==> config.mk <==
export PLATFORM = ihp-sg13g2
export DESIGN_NAME = round_robin_m2s_wr_flat
export DESIGN_NICKNAME = d
export VERILOG_FILES = /design/src/rtl/axi_xbar_pkg.sv /design/src/rtl/round_robin_m2s_wr_if.sv /design/src/rtl/rr_pick4.sv /design/src/rtl/round_robin_m2s_wr.sv /design/src/flat_wrapper.sv
export SDC_FILE = /design/constraint.sdc
export NUM_CORES = 1
export LEC_CHECK = 0
export BUFFER_PORTS_ARGS = -buffer_cell sg13g2_buf_4
export CAP_MARGIN = 20
export CORE_AREA = 18 18 81 84
export CTS_BUF_LIST = sg13g2_buf_16
export CTS_CLUSTER_SIZE = 8
export DETAILED_ROUTE_END_ITERATION = 10
export DIE_AREA = 0 0 99 102
export PLACE_DENSITY = 0.6
export SYNTH_ARGS = -nofsm -noshare
export SYNTH_HDL_FRONTEND = slang
export SYNTH_SLANG_ARGS = --single-unit
==> constraint.sdc <==
create_clock -name clk -period 2.3 [get_ports clk]
set_input_delay 0.115 -clock clk [delete_from_list [all_inputs] [get_ports clk]]
set_output_delay 0.115 -clock clk [all_outputs]
set_load 0.02 [all_outputs]
==> src/rtl/axi_xbar_pkg.sv <==
// Shared AXI crossbar arbitration definitions: FSM state encoding,
// master count and the reset value of the round-robin pointer.
package axi_xbar_pkg;

  localparam int unsigned NUM_M = 4;
  localparam logic [3:0]  LAST_WINNER_RST = 4'b1000;

  typedef enum logic [1:0] {
    IDLE = 2'd0,
    ADDR = 2'd1,
    DATA = 2'd2
  } arb_state_e;

endpackage

==> src/rtl/round_robin_m2s_wr_if.sv <==
// Write-channel arbitration bundle between the crossbar routing logic (master)
// and one per-slave write arbiter (slave).
interface round_robin_m2s_wr_if;
  import axi_xbar_pkg::*;

  logic [NUM_M-1:0] req;
  logic             aw_hs;
  logic             w_last_hs;
  logic [NUM_M-1:0] sel;
  logic             busy;

  modport master (
    output req, aw_hs, w_last_hs,
    input  sel, busy
  );

  modport slave (
    input  req, aw_hs, w_last_hs,
    output sel, busy
  );

endinterface

==> src/rtl/rr_pick4.sv <==
// Combinational 4-way rotate-priority picker: the search starts just after the
// one-hot last_winner and wraps, so last_winner itself has lowest priority.
module rr_pick4 (
  input  logic [3:0] req,
  input  logic [3:0] last_winner,
  output logic [3:0] winner
);

  logic [1:0] lw_idx;
  logic [1:0] idx;
  logic       found;

  always_comb begin
    lw_idx = '0;
    for (int unsigned i = 0; i < 4; i++) begin
      if (last_winner[i]) lw_idx = i[1:0];
    end

    winner = '0;
    idx    = '0;
    found  = 1'b0;
    // off wraps to 0 on the fourth pass, visiting last_winner last
    for (int unsigned off = 1; off <= 4; off++) begin
      idx = lw_idx + off[1:0];
      if (!found && req[idx]) begin
        winner[idx] = 1'b1;
        found       = 1'b1;
      end
    end
  end

endmodule

==> src/rtl/round_robin_m2s_wr.sv <==
// Per-slave AW/W arbiter: round-robin grant held until both AW handshake and
// last W beat complete. Define M2S_ARB_STATS_EN to add per-master grant counters.
module round_robin_m2s_wr #(
  parameter int unsigned NUM_M = 4,
  parameter int unsigned CNT_W = 16
) (
  input  logic                    clk,
  input  logic                    rst_n,
  round_robin_m2s_wr_if.slave     bus
`ifdef M2S_ARB_STATS_EN
  ,
  output logic [4*CNT_W-1:0]      grant_cnt
`endif
);
  import axi_xbar_pkg::*;

  if (NUM_M != 4 || CNT_W < 1) begin : g_cfg_check
    $error("round_robin_m2s_wr supports exactly 4 masters and CNT_W >= 1");
  end

  arb_state_e state_q, state_n;
  logic [3:0] sel_q;
  logic [3:0] last_winner_q;
  logic       w_done_q;
  logic [3:0] winner;
  logic       grant_now;
  logic       release_now;

  rr_pick4 u_pick (
    .req         (bus.req),
    .last_winner (last_winner_q),
    .winner      (winner)
  );

  always_comb begin
    state_n     = state_q;
    grant_now   = 1'b0;
    release_now = 1'b0;
    unique case (state_q)
      IDLE: begin
        if (bus.req != '0) begin
          grant_now = 1'b1;
          state_n   = ADDR;
        end
      end
      ADDR: begin
        // W may finish before AW; remember it so the AW handshake can release
        if (bus.aw_hs) begin
          if (w_done_q || bus.w_last_hs) release_now = 1'b1;
          else                           state_n     = DATA;
        end
      end
      DATA: begin
        if (bus.w_last_hs) release_now = 1'b1;
      end
      default: state_n = IDLE;
    endcase
    if (release_now) state_n = IDLE;
  end

  always_ff @(posedge clk) begin
    if (!rst_n) begin
      state_q       <= IDLE;
      sel_q         <= '0;
      last_winner_q <= LAST_WINNER_RST;
      w_done_q      <= 1'b0;
    end else begin
      state_q <= state_n;
      if (grant_now) sel_q <= winner;
      if (release_now) begin
        last_winner_q <= sel_q;
        sel_q         <= '0;
        w_done_q      <= 1'b0;
      end else if (state_q == ADDR && bus.w_last_hs && !bus.aw_hs) begin
        w_done_q <= 1'b1;
      end
    end
  end

  assign bus.sel  = sel_q;
  assign bus.busy = (state_q != IDLE);

`ifdef M2S_ARB_STATS_EN
  logic [CNT_W-1:0] cnt_q [4];

  always_ff @(posedge clk) begin
    if (!rst_n) begin
      for (int unsigned i = 0; i < 4; i++) cnt_q[i] <= '0;
    end else if (grant_now) begin
      for (int unsigned i = 0; i < 4; i++) begin
        if (winner[i] && cnt_q[i] != '1) cnt_q[i] <= cnt_q[i] + 1'b1;
      end
    end
  end

  always_comb begin
    grant_cnt = '0;
    for (int unsigned i = 0; i < 4; i++) grant_cnt[i*CNT_W +: CNT_W] = cnt_q[i];
  end
`endif

endmodule
==> src/flat_wrapper.sv <==
// flat-port wrapper written by rule: the top's interface ports become plain ports
module round_robin_m2s_wr_flat import axi_xbar_pkg::*;
#(
  parameter int unsigned NUM_M = 4,
  parameter int unsigned CNT_W = 16
)
  (clk, rst_n, bus_req, bus_aw_hs, bus_w_last_hs, bus_sel, bus_busy);
  round_robin_m2s_wr_if bus_i ();
  input  logic clk;
  input  logic rst_n;
  input wire logic [$bits(bus_i.req)-1:0] bus_req;
  input wire logic [$bits(bus_i.aw_hs)-1:0] bus_aw_hs;
  input wire logic [$bits(bus_i.w_last_hs)-1:0] bus_w_last_hs;
  output wire logic [$bits(bus_i.sel)-1:0] bus_sel;
  output wire logic [$bits(bus_i.busy)-1:0] bus_busy;
  assign bus_i.req = bus_req;
  assign bus_i.aw_hs = bus_aw_hs;
  assign bus_i.w_last_hs = bus_w_last_hs;
  assign bus_sel = bus_i.sel;
  assign bus_busy = bus_i.busy;
  round_robin_m2s_wr #(.NUM_M(NUM_M), .CNT_W(CNT_W)) u_core (.clk(clk), .rst_n(rst_n), .bus(bus_i));
endmodule
==> results.sh, run 1 <==
export IMPL_run_status="finished, final reports clean"
export IMPL_worstPathRequired_ns=2.29
export IMPL_chipHeight_microns=102
export IMPL_dr_total_vias=618
export IMPL_fin_nets=114
export IMPL_drv_fanout=0
export IMPL_ys_seq_area_frac=0.4245
export IMPL_min_path_type="in2reg"
export IMPL_place_congestion=0.4956
export IMPL_drive_above_1_share=0.1635
export IMPL_clk_pin_slew_worst_paths_ns=0.02
export IMPL_n_fill_cell=264
export IMPL_drtAntennaViolNets=0
export IMPL_ctsResizeCount=0
export IMPL_whs_path_depth=2
export IMPL_tightest_slew_ns=0.2391
export IMPL_antenna_found_initial=0
export IMPL_syn_area_sq_mm=0.001154
export IMPL_n_antenna_cell=0
export IMPL_dieArea_sq_mm=0.01010
export IMPL_h_tree_depth=1
export IMPL_p_per_area_mw_per_mm2=380.1
export IMPL_overflow=0
export IMPL_dp_hpwl_microns=1816
export IMPL_grt_first_pass_wirelength_microns=3765
export IMPL_synth_cells=80
export IMPL_rrSetupSlack_ns=1.30
export IMPL_rsz0062_at_grt="no"
export IMPL_ir_worst_vdd_v=0.002460
export IMPL_grt_start_max_net_pins=9
export IMPL_routed_via_density=5.942
export IMPL_r2r_end="u_core.bus.sel[2]$_SDFFE_PP0P_"
export IMPL_worst_setup_path_end_kind="flip-flop"
export IMPL_r2r_start="u_core.state_q[1]$_SDFFE_PP0P_"
export IMPL_portBuffers=12
export IMPL_place_area_sq_mm=0.001386
export IMPL_wl_per_cell_microns=21.93
export IMPL_fp_dieW_microns=99
export IMPL_worstHoldStart="bus_w_last_hs"
export IMPL_slew_headroom=0.9046
export IMPL_p_leak_uw=0.1630
export IMPL_syn_to_final_growth_pct=31.92
export IMPL_cts_hold_buf=0
export IMPL_slew_viol_final=0
export IMPL_setup_viol=0
export IMPL_cts_setup_buffers=0
export IMPL_drt_total_wl_microns=2281
export IMPL_worstSetupPathType="reg2reg"
export IMPL_hold_ws_ns=0.1442
export IMPL_cts_inserted_buffers=3
export IMPL_drt_iter0_drc=76
export IMPL_crit_path_start_kind="flip-flop"
export IMPL_avgSynthCellArea_sq_um=14.42
export IMPL_num_tap_cells=0
export IMPL_synth_ff_latch_count=10
export IMPL_clock_root_buffer="buf_16"
export IMPL_core_area_sq_mm=0.004010
export IMPL_start_util=0.2878
export IMPL_clock_sinks=10
export IMPL_whs_endpoint="u_core.state_q[1]$_SDFFE_PP0P_"
export IMPL_final_period_utilization=0.4334
export IMPL_crit_fanout=7
export IMPL_grtUsageTotal=0.03546
export IMPL_cap_violations=0
export IMPL_yosys_warnings=1
export IMPL_row_count=17
export IMPL_cts_max_path_buffers=2
export IMPL_clk_latency_ns=0.12
export IMPL_cts_tree="built"
export IMPL_timing_fmax_mhz=1003
export IMPL_ioPinCount=13
export IMPL_grt_pass1_vias=610
export IMPL_cp_arrival_ns=0.98
export IMPL_drc=0
export IMPL_final_hold_viol_count=0
export IMPL_fin_setup_tns_ns=0
export IMPL_skew_ns=0.001640
export IMPL_rr_worst_depth=5
export IMPL_synth_distinct_cells=22
export IMPL_first_pass_iters=4
export IMPL_min_period_ns=0.9968
export IMPL_design_area_sq_mm=0.001522
per-stage QoR:
| step | util | instances | setup WS, ns | power, uW |
|---|---|---|---|---|
| after global placement | 0.3457 | 101 | 1.367 | 333.2 |
| after detailed placement | 0.3457 | 101 | 1.319 | 335.3 |
| after floorplan | - | 89 | 1.390 | 304.0 |
| after global routing | 0.3796 | 104 | 1.203 | 599.6 |
| after CTS | 0.3796 | 104 | 1.309 | 582.6 |
| final | 0.3796 | 104 | 1.303 | 578.5 |
placed cells by master (no fill, tap or decap), drive strengths merged, types with 2 or more instances in the layout:
cell / count
buf: 16
dfrbpq: 10
tiehi: 10
a21oi: 10
inv: 8
nand2b: 6
nand3: 6
o21ai: 6
a221oi: 5
nor4: 5
nor2b: 5
nor2: 3
nand2: 3
or2: 2
and3: 2
and2: 2
or3: 2
layer usage:
| metal | part of all wire | wire [microns] | track usage | vias up |
|---|---|---|---|---|
| Metal1 | - | - | - | 338 |
| Metal2 | 0.55 | 1247 | 0.08792 | 272 |
| Metal3 | 0.44 | 1011 | 0.05686 | 8 |
| Metal4 | 0.010 | 23 | 0 | 0 |
| Metal5 | 0 | 0 | 0 | - |
logic make-up (layout without fill, tap and decap cells):
kind of cell           count (synthesis)  in the layout  share of synthesized area
AO/OA/AOI/OAI                         23             23                     0.2138
buffers and inverters                  9             24                    0.05032
flip-flops                            10             10                     0.4245
other                                  1             10                   0.006290
AND/OR/NAND/NOR                       37             37                     0.3050
worst max path at each step:
stage / start / to / slack [ns]
finish: u_core.state_q[1]$_SDFFE_PP0P_ / u_core.bus.sel[2]$_SDFFE_PP0P_ / 1.30
global route: u_core.state_q[1]$_SDFFE_PP0P_ / u_core.bus.sel[3]$_SDFFE_PP0P_ / 1.20
CTS: u_core.state_q[1]$_SDFFE_PP0P_ / u_core.bus.sel[2]$_SDFFE_PP0P_ / 1.31
detailed placement: u_core.state_q[1]$_SDFFE_PP0P_ / u_core.bus.sel[2]$_SDFFE_PP0P_ / 1.32
global placement: u_core.state_q[1]$_SDFFE_PP0P_ / u_core.bus.sel[2]$_SDFFE_PP0P_ / 1.37
floorplan: u_core.state_q[1]$_SDFFE_PP0P_ / u_core.bus.sel[2]$_SDFFE_PP0P_ / 1.39
state kept, by name (all words and copies together) (netlist names):
register and cells:
u_core.bus.sel 4, u_core.last_winner_q 3, u_core.state_q 2, u_core.w_done_q 1
Yosys cell counts:
| master | instances | area [sq um] |
|---|---|---|
| nor2_1 | 3 | 21.77 |
| buf_4 | 1 | 14.52 |
| dfrbpq_1 | 10 | 489.9 |
| o21ai_1 | 6 | 54.43 |
| a22oi_1 | 1 | 10.85 |
| nand3_1 | 6 | 54.43 |
| or2_1 | 2 | 18.14 |
| nor2b_1 | 4 | 36.29 |
| a221oi_1 | 5 | 72.58 |
| a21oi_1 | 9 | 81.65 |
| or3_1 | 2 | 25.40 |
| nor3_1 | 1 | 9.072 |
| a21oi_2 | 1 | 14.52 |
| tiehi | 1 | 7.258 |
| nand2_1 | 3 | 21.77 |
| inv_1 | 8 | 43.55 |
| nor4_1 | 5 | 54.43 |
| nand2b_1 | 6 | 54.43 |
| and2_1 | 2 | 18.14 |
| nor2b_2 | 1 | 12.70 |
| and3_1 | 2 | 25.40 |
| a21o_1 | 1 | 12.70 |
critical path, cell delays in order, from the launching register on:
cell,delay (ns)
dfrbpq_1,0.21
or2_1,0.14
a21o_1,0.13
buf_1,0.13
or3_1,0.17
a21oi_2,0.07
cell type report:
type | instances | area (sq um) | area share
timing repair buffer | 13 | 181.4 | 0.1192
sequential | 10 | 489.9 | 0.3218
tie | 10 | 72.58 | 0.04768
clock buffer | 3 | 136.1 | 0.08939
inverter | 8 | 43.55 | 0.02861
multi-input combinational | 60 | 598.8 | 0.3933
where the power goes:
group	switching, uW	total (uW)	internal (uW)
Combinational	38.3	72.7	34.3
Clock	55.0	245	190
Sequential	9.48	261	252
Total	103	579	476
Power figures use the tool's default switching activity.
==> inputs of run 2 (changes only) <==
--- a/config.mk
+++ b/config.mk
@@ -12,7 +12,7 @@
 export CTS_CLUSTER_SIZE = 8
 export DETAILED_ROUTE_END_ITERATION = 10
 export DIE_AREA = 0 0 99 102
-export PLACE_DENSITY = 0.6
+export PLACE_DENSITY = 0.61
 export SYNTH_ARGS = -nofsm -noshare
 export SYNTH_HDL_FRONTEND = slang
 export SYNTH_SLANG_ARGS = --single-unit
==> constraint.sdc (replaced) <==
create_clock -name clk -period 0.86 [get_ports clk]
set_input_delay 0.043 -clock clk [delete_from_list [all_inputs] [get_ports clk]]
set_output_delay 0.043 -clock clk [all_outputs]
set_load 0.02 [all_outputs]
==> results.sh, run 2 (synthesis gave the netlist of run 1 again) <==
export IMPL_syn_to_final_growth_pct=47.96
export IMPL_final_period_utilization=0.9848
export IMPL_timing_fmax_mhz=1181
export IMPL_crit_chain="or2_1 > a21o_1 > buf_8 > a221oi_1"
export IMPL_setup_viol=0
export IMPL_p_clk_frac=0.408
export IMPL_first_pass_iters=4
export IMPL_fin_nets=130
export IMPL_p_int_uw=1311
export IMPL_grtUsageTotal=0.03776
export IMPL_dieArea_sq_mm=0.01010
export IMPL_p_leak_uw=0.1528
export IMPL_placed_cells=112
export IMPL_cap_violations=0
export IMPL_cts_inserted_buffers=3
export IMPL_skew_ns=0.0004267
export IMPL_place_congestion=0.4737
export IMPL_dr_total_vias=724
export IMPL_final_common_cell="buf_4"
export IMPL_drt_total_wl_microns=2647
export IMPL_tightest_slew_ns=0.1399
export IMPL_hold_ws_ns=0.09092
export IMPL_num_tap_cells=0
export IMPL_pwr_share_seq=0.436
export IMPL_overflow=0
export IMPL_clock_sinks=10
export IMPL_slew_headroom=0.9442
export IMPL_worstSetupPathType="reg2reg"
export IMPL_layout_cells_non_filler=120
export IMPL_cts_max_path_buffers=2
export IMPL_largest_reg_flops=4
export IMPL_routed_via_density=6.033
export IMPL_final_cell_mix="buf_4, buf_1, tiehi"
export IMPL_n_fill_cell=261
export IMPL_rsz0062_at_grt="yes"
export IMPL_worstPathRequired_ns=0.83
export IMPL_grt_start_max_net_pins=8
export IMPL_dp_hpwl_microns=1990
export IMPL_drtAntennaViolNets=0
export IMPL_combPwrFrac=0.156
export IMPL_cp_arrival_ns=0.82
export IMPL_fin_setup_tns_ns=0
export IMPL_antenna_found_initial=0
export IMPL_final_hold_viol_count=0
export IMPL_n_antenna_cell=0
export IMPL_clk_latency_ns=0.12
export IMPL_chipHeight_microns=102
export IMPL_crit_fanout=5
export IMPL_min_period_ns=0.8469
export IMPL_drt_iter0_drc=36
export IMPL_core_area_sq_mm=0.004010
export IMPL_worst_setup_path_end_kind="flip-flop"
export IMPL_drv_fanout=0
export IMPL_crit_path_start_kind="flip-flop"
export IMPL_drive_above_1_share=0.2667
export IMPL_run_status="finished, final reports clean"
export IMPL_clk_pin_slew_worst_paths_ns=0.02
export IMPL_fp_dieW_microns=99
export IMPL_p_per_area_mw_per_mm2=937.2
export IMPL_grt_first_pass_wirelength_microns=4104
export IMPL_h_tree_depth=1
export IMPL_drc=0
export IMPL_fin_util=0.4258
export IMPL_grt_pass1_vias=656
export IMPL_switching_power_uw=289.3
export IMPL_crit_path_top_delay_cell="dfrbpq_2"
export IMPL_portBuffers=12
export IMPL_wl_per_cell_microns=22.06
export IMPL_ir_worst_vdd_v=0.004464
export IMPL_p_total_uw=1600
export IMPL_min_path_type="in2reg"
export IMPL_swShare=0.1808
export IMPL_rrSetupSlack_ns=0.01
export IMPL_slowest_delay_ns=0.19
export IMPL_clock_root_buffer="buf_16"
export IMPL_start_util=0.2878
export IMPL_ioPinCount=13
export IMPL_row_count=17
export IMPL_slew_viol_final=0
export IMPL_cts_tree="built"
[run 2: cell types whose count changed in the layout (fill, tap and decap cells not counted)]
cell      delta
buf_1       +10
dfrbpq_1     -5
dfrbpq_2     +5
buf_2        +4
nor4_1       -2
nor4_2       +2
buf_4        +1
buf_8        +1
nand2_1      -1
nand2_2      +1
nor2b_1      -1
nor2b_2      +1
[run 2: routing by layer]
layer,track usage,wire [microns]
Metal5,0,0
Metal2,0.1025,1426
Metal3,0.05351,1041
Metal4,0,180
[run 2: worst paths after layout]
kind,from,endpoint,cells past startpoint
min,bus_w_last_hs,u_core.state_q[1]$_SDFFE_PP0P_,2
max,u_core.state_q[1]$_SDFFE_PP0P_,u_core.bus.sel[0]$_SDFFE_PP0P_,4
min reg2reg,u_core.bus.sel[0]$_SDFFE_PP0P_,u_core.bus.sel[0]$_SDFFE_PP0P_,2
max reg2reg,u_core.state_q[1]$_SDFFE_PP0P_,u_core.bus.sel[0]$_SDFFE_PP0P_,4
[run 2: power by group through the flow]
stage          Sequential, uW  Combinational [uW]  Clock, uW
2_1_floorplan             707                 109          0
5_1_grt                   702                 274        687
4_1_cts                   697                 222        664
6_report                  697                 250        654
3_3_place_gp              700                 211          0
3_5_place_dp              702                 215          0
[run 2: critical path: cells and delay by family (launching register included)]
kind | cells | cell delay [ns]
buffers and inverters | 1 | 0.09
DFF | 1 | 0.19
AOI/OAI and AO/OA | 2 | 0.29
and+or+nand+nor | 1 | 0.12
[run 2: layout make-up]
class                      count  area, sq um  area share
timing repair buffer          29        328.4      0.1923
sequential                    10        499.0      0.2922
tie                           10        72.58     0.04251
multi-input combinational     60        627.8      0.3677
inverter                       8        43.55     0.02550
clock buffer                   3        136.1     0.07970
[run 2: stage by stage]
step | worst slack (ns) | cell area, sq um
2_1_floorplan | -0.02862 | 1223
3_3_place_gp | 0.02781 | 1479
3_5_place_dp | -0.02184 | 1479
4_1_cts | 0.004171 | 1624
5_1_grt | -0.02392 | 1707
6_report | 0.01309 | 1707
[run 2: timing repair]
item,4_1_cts,5_1_grt
setup buffers,1,4
setup endpoints to repair,2,8
resized for setup,1,11
pin swaps,0,7
hold buffers,0,0
==> inputs of run 3 (changes only) <==
--- a/config.mk
+++ b/config.mk
@@ -5,14 +5,15 @@
 export SDC_FILE = /design/constraint.sdc
 export NUM_CORES = 1
 export LEC_CHECK = 0
+export ABC_AREA = 1
 export BUFFER_PORTS_ARGS = -buffer_cell sg13g2_buf_4
 export CAP_MARGIN = 20
-export CORE_AREA = 18 18 81 84
+export CORE_UTILIZATION = 40
 export CTS_BUF_LIST = sg13g2_buf_16
 export CTS_CLUSTER_SIZE = 8
 export DETAILED_ROUTE_END_ITERATION = 10
-export DIE_AREA = 0 0 99 102
-export PLACE_DENSITY = 0.61
+export PLACE_DENSITY = 0.73
 export SYNTH_ARGS = -nofsm -noshare
 export SYNTH_HDL_FRONTEND = slang
+export SYNTH_HIERARCHICAL = 1
 export SYNTH_SLANG_ARGS = --single-unit
==> results.sh, run 3 <==
export IMPL_largest_reg_flops=4
export IMPL_ir_worst_vdd_v=0.01981
export IMPL_p_per_area_mw_per_mm2=1005
export IMPL_regArea_sq_um=497.1
export IMPL_metal3_length_microns=1248
export IMPL_dp_hpwl_microns=2694
export IMPL_antenna_found_initial=0
export IMPL_crit_family="simple AND/OR/NAND/NOR gates"
export IMPL_rsz0062_at_grt="yes"
export IMPL_final_common_cell="buf_1"
export IMPL_cts_max_path_buffers=2
export IMPL_grt_start_max_net_pins=9
export IMPL_ioPinCount=13
export IMPL_synth_cells=134
export IMPL_drt_iter0_drc=62
export IMPL_start_util=0.4385
export IMPL_drc=0
export IMPL_worstSetupPathType="reg2reg"
export IMPL_slew_viol_final=0
export IMPL_chipHeight_microns=96.80
export IMPL_violations="negative setup slack"
export IMPL_routed_via_density=5.189
export IMPL_dr_total_vias=1017
export IMPL_timing_fmax_mhz=825.5
export IMPL_first_pass_iters=4
export IMPL_worstPathRequired_ns=0.86
export IMPL_grt_pass1_vias=972
export IMPL_yosys_warnings=5
export IMPL_fin_nets=205
export IMPL_clock_sinks=10
export IMPL_crit_buf_inv=1
export IMPL_crit_path_top_delay_cell="dfrbpq_1"
export IMPL_n_fill_cell=198
export IMPL_multi_input_area_sq_um=930.8
export IMPL_drv_fanout=0
export IMPL_place_congestion=0.4652
export IMPL_overflow=0
export IMPL_crit_chain="nand2_2 > nand2_2 > nand2_2 > buf_1 > nand3_1 > nand2_2 > nand2_2 > nor2b_1 > nor2b_1 > nand3_1 > o21ai_1 > nor2_1"
export IMPL_clock_root_buffer="buf_16"
export IMPL_final_cell_mix="buf_1, nand3_1, nor2_1, nand2_1"
export IMPL_place_area_sq_mm=0.001985
export IMPL_final_period_utilization=1.409
export IMPL_clk_latency_ns=0.12
export IMPL_grtUsageTotal=0.05132
export IMPL_min_path_type="in2reg"
export IMPL_min_period_ns=1.211
export IMPL_num_tap_cells=0
export IMPL_design_area_sq_mm=0.002214
export IMPL_cp_arrival_ns=1.21
export IMPL_final_hold_viol_count=0
export IMPL_cap_violations=0
export IMPL_drtAntennaViolNets=0
export IMPL_drive_above_1_share=0.2347
export IMPL_cts_inserted_buffers=3
export IMPL_syn_to_final_growth_pct=44.89
export IMPL_syn_area_sq_mm=0.001528
export IMPL_metal4WireLength_microns=180
export IMPL_p_leak_uw=0.09305
export IMPL_pre_cts_ws_ns=-0.3365
export IMPL_drt_total_wl_microns=3234
export IMPL_avgSynthCellArea_sq_um=11.40
export IMPL_tightest_slew_ns=0.2058
export IMPL_core_area_sq_mm=0.003484
export IMPL_slew_headroom=0.9179
export IMPL_row_count=15
export IMPL_n_antenna_cell=0
export IMPL_setup_ws_ns=-0.3514
export IMPL_h_tree_depth=1
export IMPL_fin_setup_tns_ns=-1.373
export IMPL_crit_top_cell="nand2_2"
export IMPL_portBuffers=12
export IMPL_wl_per_cell_microns=16.50
export IMPL_cts_tree="built"
export IMPL_setup_viol=4
export IMPL_run_status="complete, but fails checks"
export IMPL_metal2_length_microns=1805
export IMPL_slowest_delay_ns=0.20
export IMPL_grt_first_pass_wirelength_microns=5349
export IMPL_skew_ns=0.0007124
export IMPL_crit_path_start_kind="flip-flop"
export IMPL_fp_dieW_microns=96.80
export IMPL_dieArea_sq_mm=0.009370
export IMPL_crit_fanout=6
export IMPL_worst_setup_path_end_kind="flip-flop"
export IMPL_clk_pin_slew_worst_paths_ns=0.02
## run 3: cell types whose count changed in the layout (fill, tap and decap cells not counted), sizes merged, moves of 5 or more
cell    delta
nand3     +25
inv       +11
a21oi      -6
buf       +20
a221oi     -5
nor2      +20
nand2     +32
nand2b     -6
nor4       -5
## run 3: path summary, 6_finish.rpt
check,start,endpoint,slack (ns),cells past startpoint
worst max-delay path,u_core/last_winner_q[1]$_SDFFE_PN0P_,u_core/bus.sel[0]$_SDFFE_PP0P_,-0.35,12
worst min-delay path,rst_n,u_core/last_winner_q[3]$_SDFFE_PN1P_,0.09,2
worst max register to register,u_core/last_winner_q[1]$_SDFFE_PN0P_,u_core/bus.sel[0]$_SDFFE_PP0P_,-0.35,12
worst min register to register,u_core/w_done_q$_SDFFE_PP0P_,u_core/w_done_q$_SDFFE_PP0P_,0.30,2
## run 3: through the flow
stage / util / cells / total power (uW) / hold slack (ns)
floorplan: - / 143 / 1229 / 0.1288
global placement: 0.5698 / 182 / 1490 / 0.2078
detailed placement: 0.5698 / 182 / 1511 / 0.2113
CTS: 0.6177 / 189 / 2200 / 0.08579
global route: 0.6354 / 196 / 2358 / 0.09246
finish: 0.6354 / 196 / 2224 / 0.09218
## run 3: repair_timing
item                                    4_1_cts  5_1_grt
pin swaps                                    13       10
hold buffers                                  0        0
resized for setup                             1        4
setup buffers                                 3        7
endpoints found under the setup margin        4        6
cloned                                        0        0
## run 3: area by class of cell
| cell class | count | share of cell area |
|---|---|---|
| Clock buffer | 3 | 0.06148 |
| Clock inverter | 1 | 0.002459 |
| Inverter | 18 | 0.05000 |
| Multi-Input combinational cell | 105 | 0.4205 |
| Sequential cell | 10 | 0.2246 |
| Tie cell | 10 | 0.03279 |
| Timing Repair Buffer | 49 | 0.2082 |
## run 3: power breakdown
part	switching [uW]	total (uW)	internal, uW
Sequential	43.4	811	767
Clock	151	662	510
Combinational	426	752	325
Total	621	2220	1600
## run 3: worst register-to-register path: stages (launching register included)
cell      delay [ns]
dfrbpq_1        0.20
nand2_2         0.10
nand2_2         0.10
nand2_2         0.07
buf_1           0.08
nand3_1         0.05
nand2_2         0.07
nand2_2         0.06
nor2b_1         0.04
nor2b_1         0.06
nand3_1         0.09
o21ai_1         0.10
nor2_1          0.06
## run 3: layer usage
layer   up-vias  part of all wire  global-route usage
Metal2      424              0.56              0.1294
Metal4        0             0.056            0.004226
Metal1      553                 -                   -
Metal3       40              0.39             0.07876
Metal5        -                 0                   0
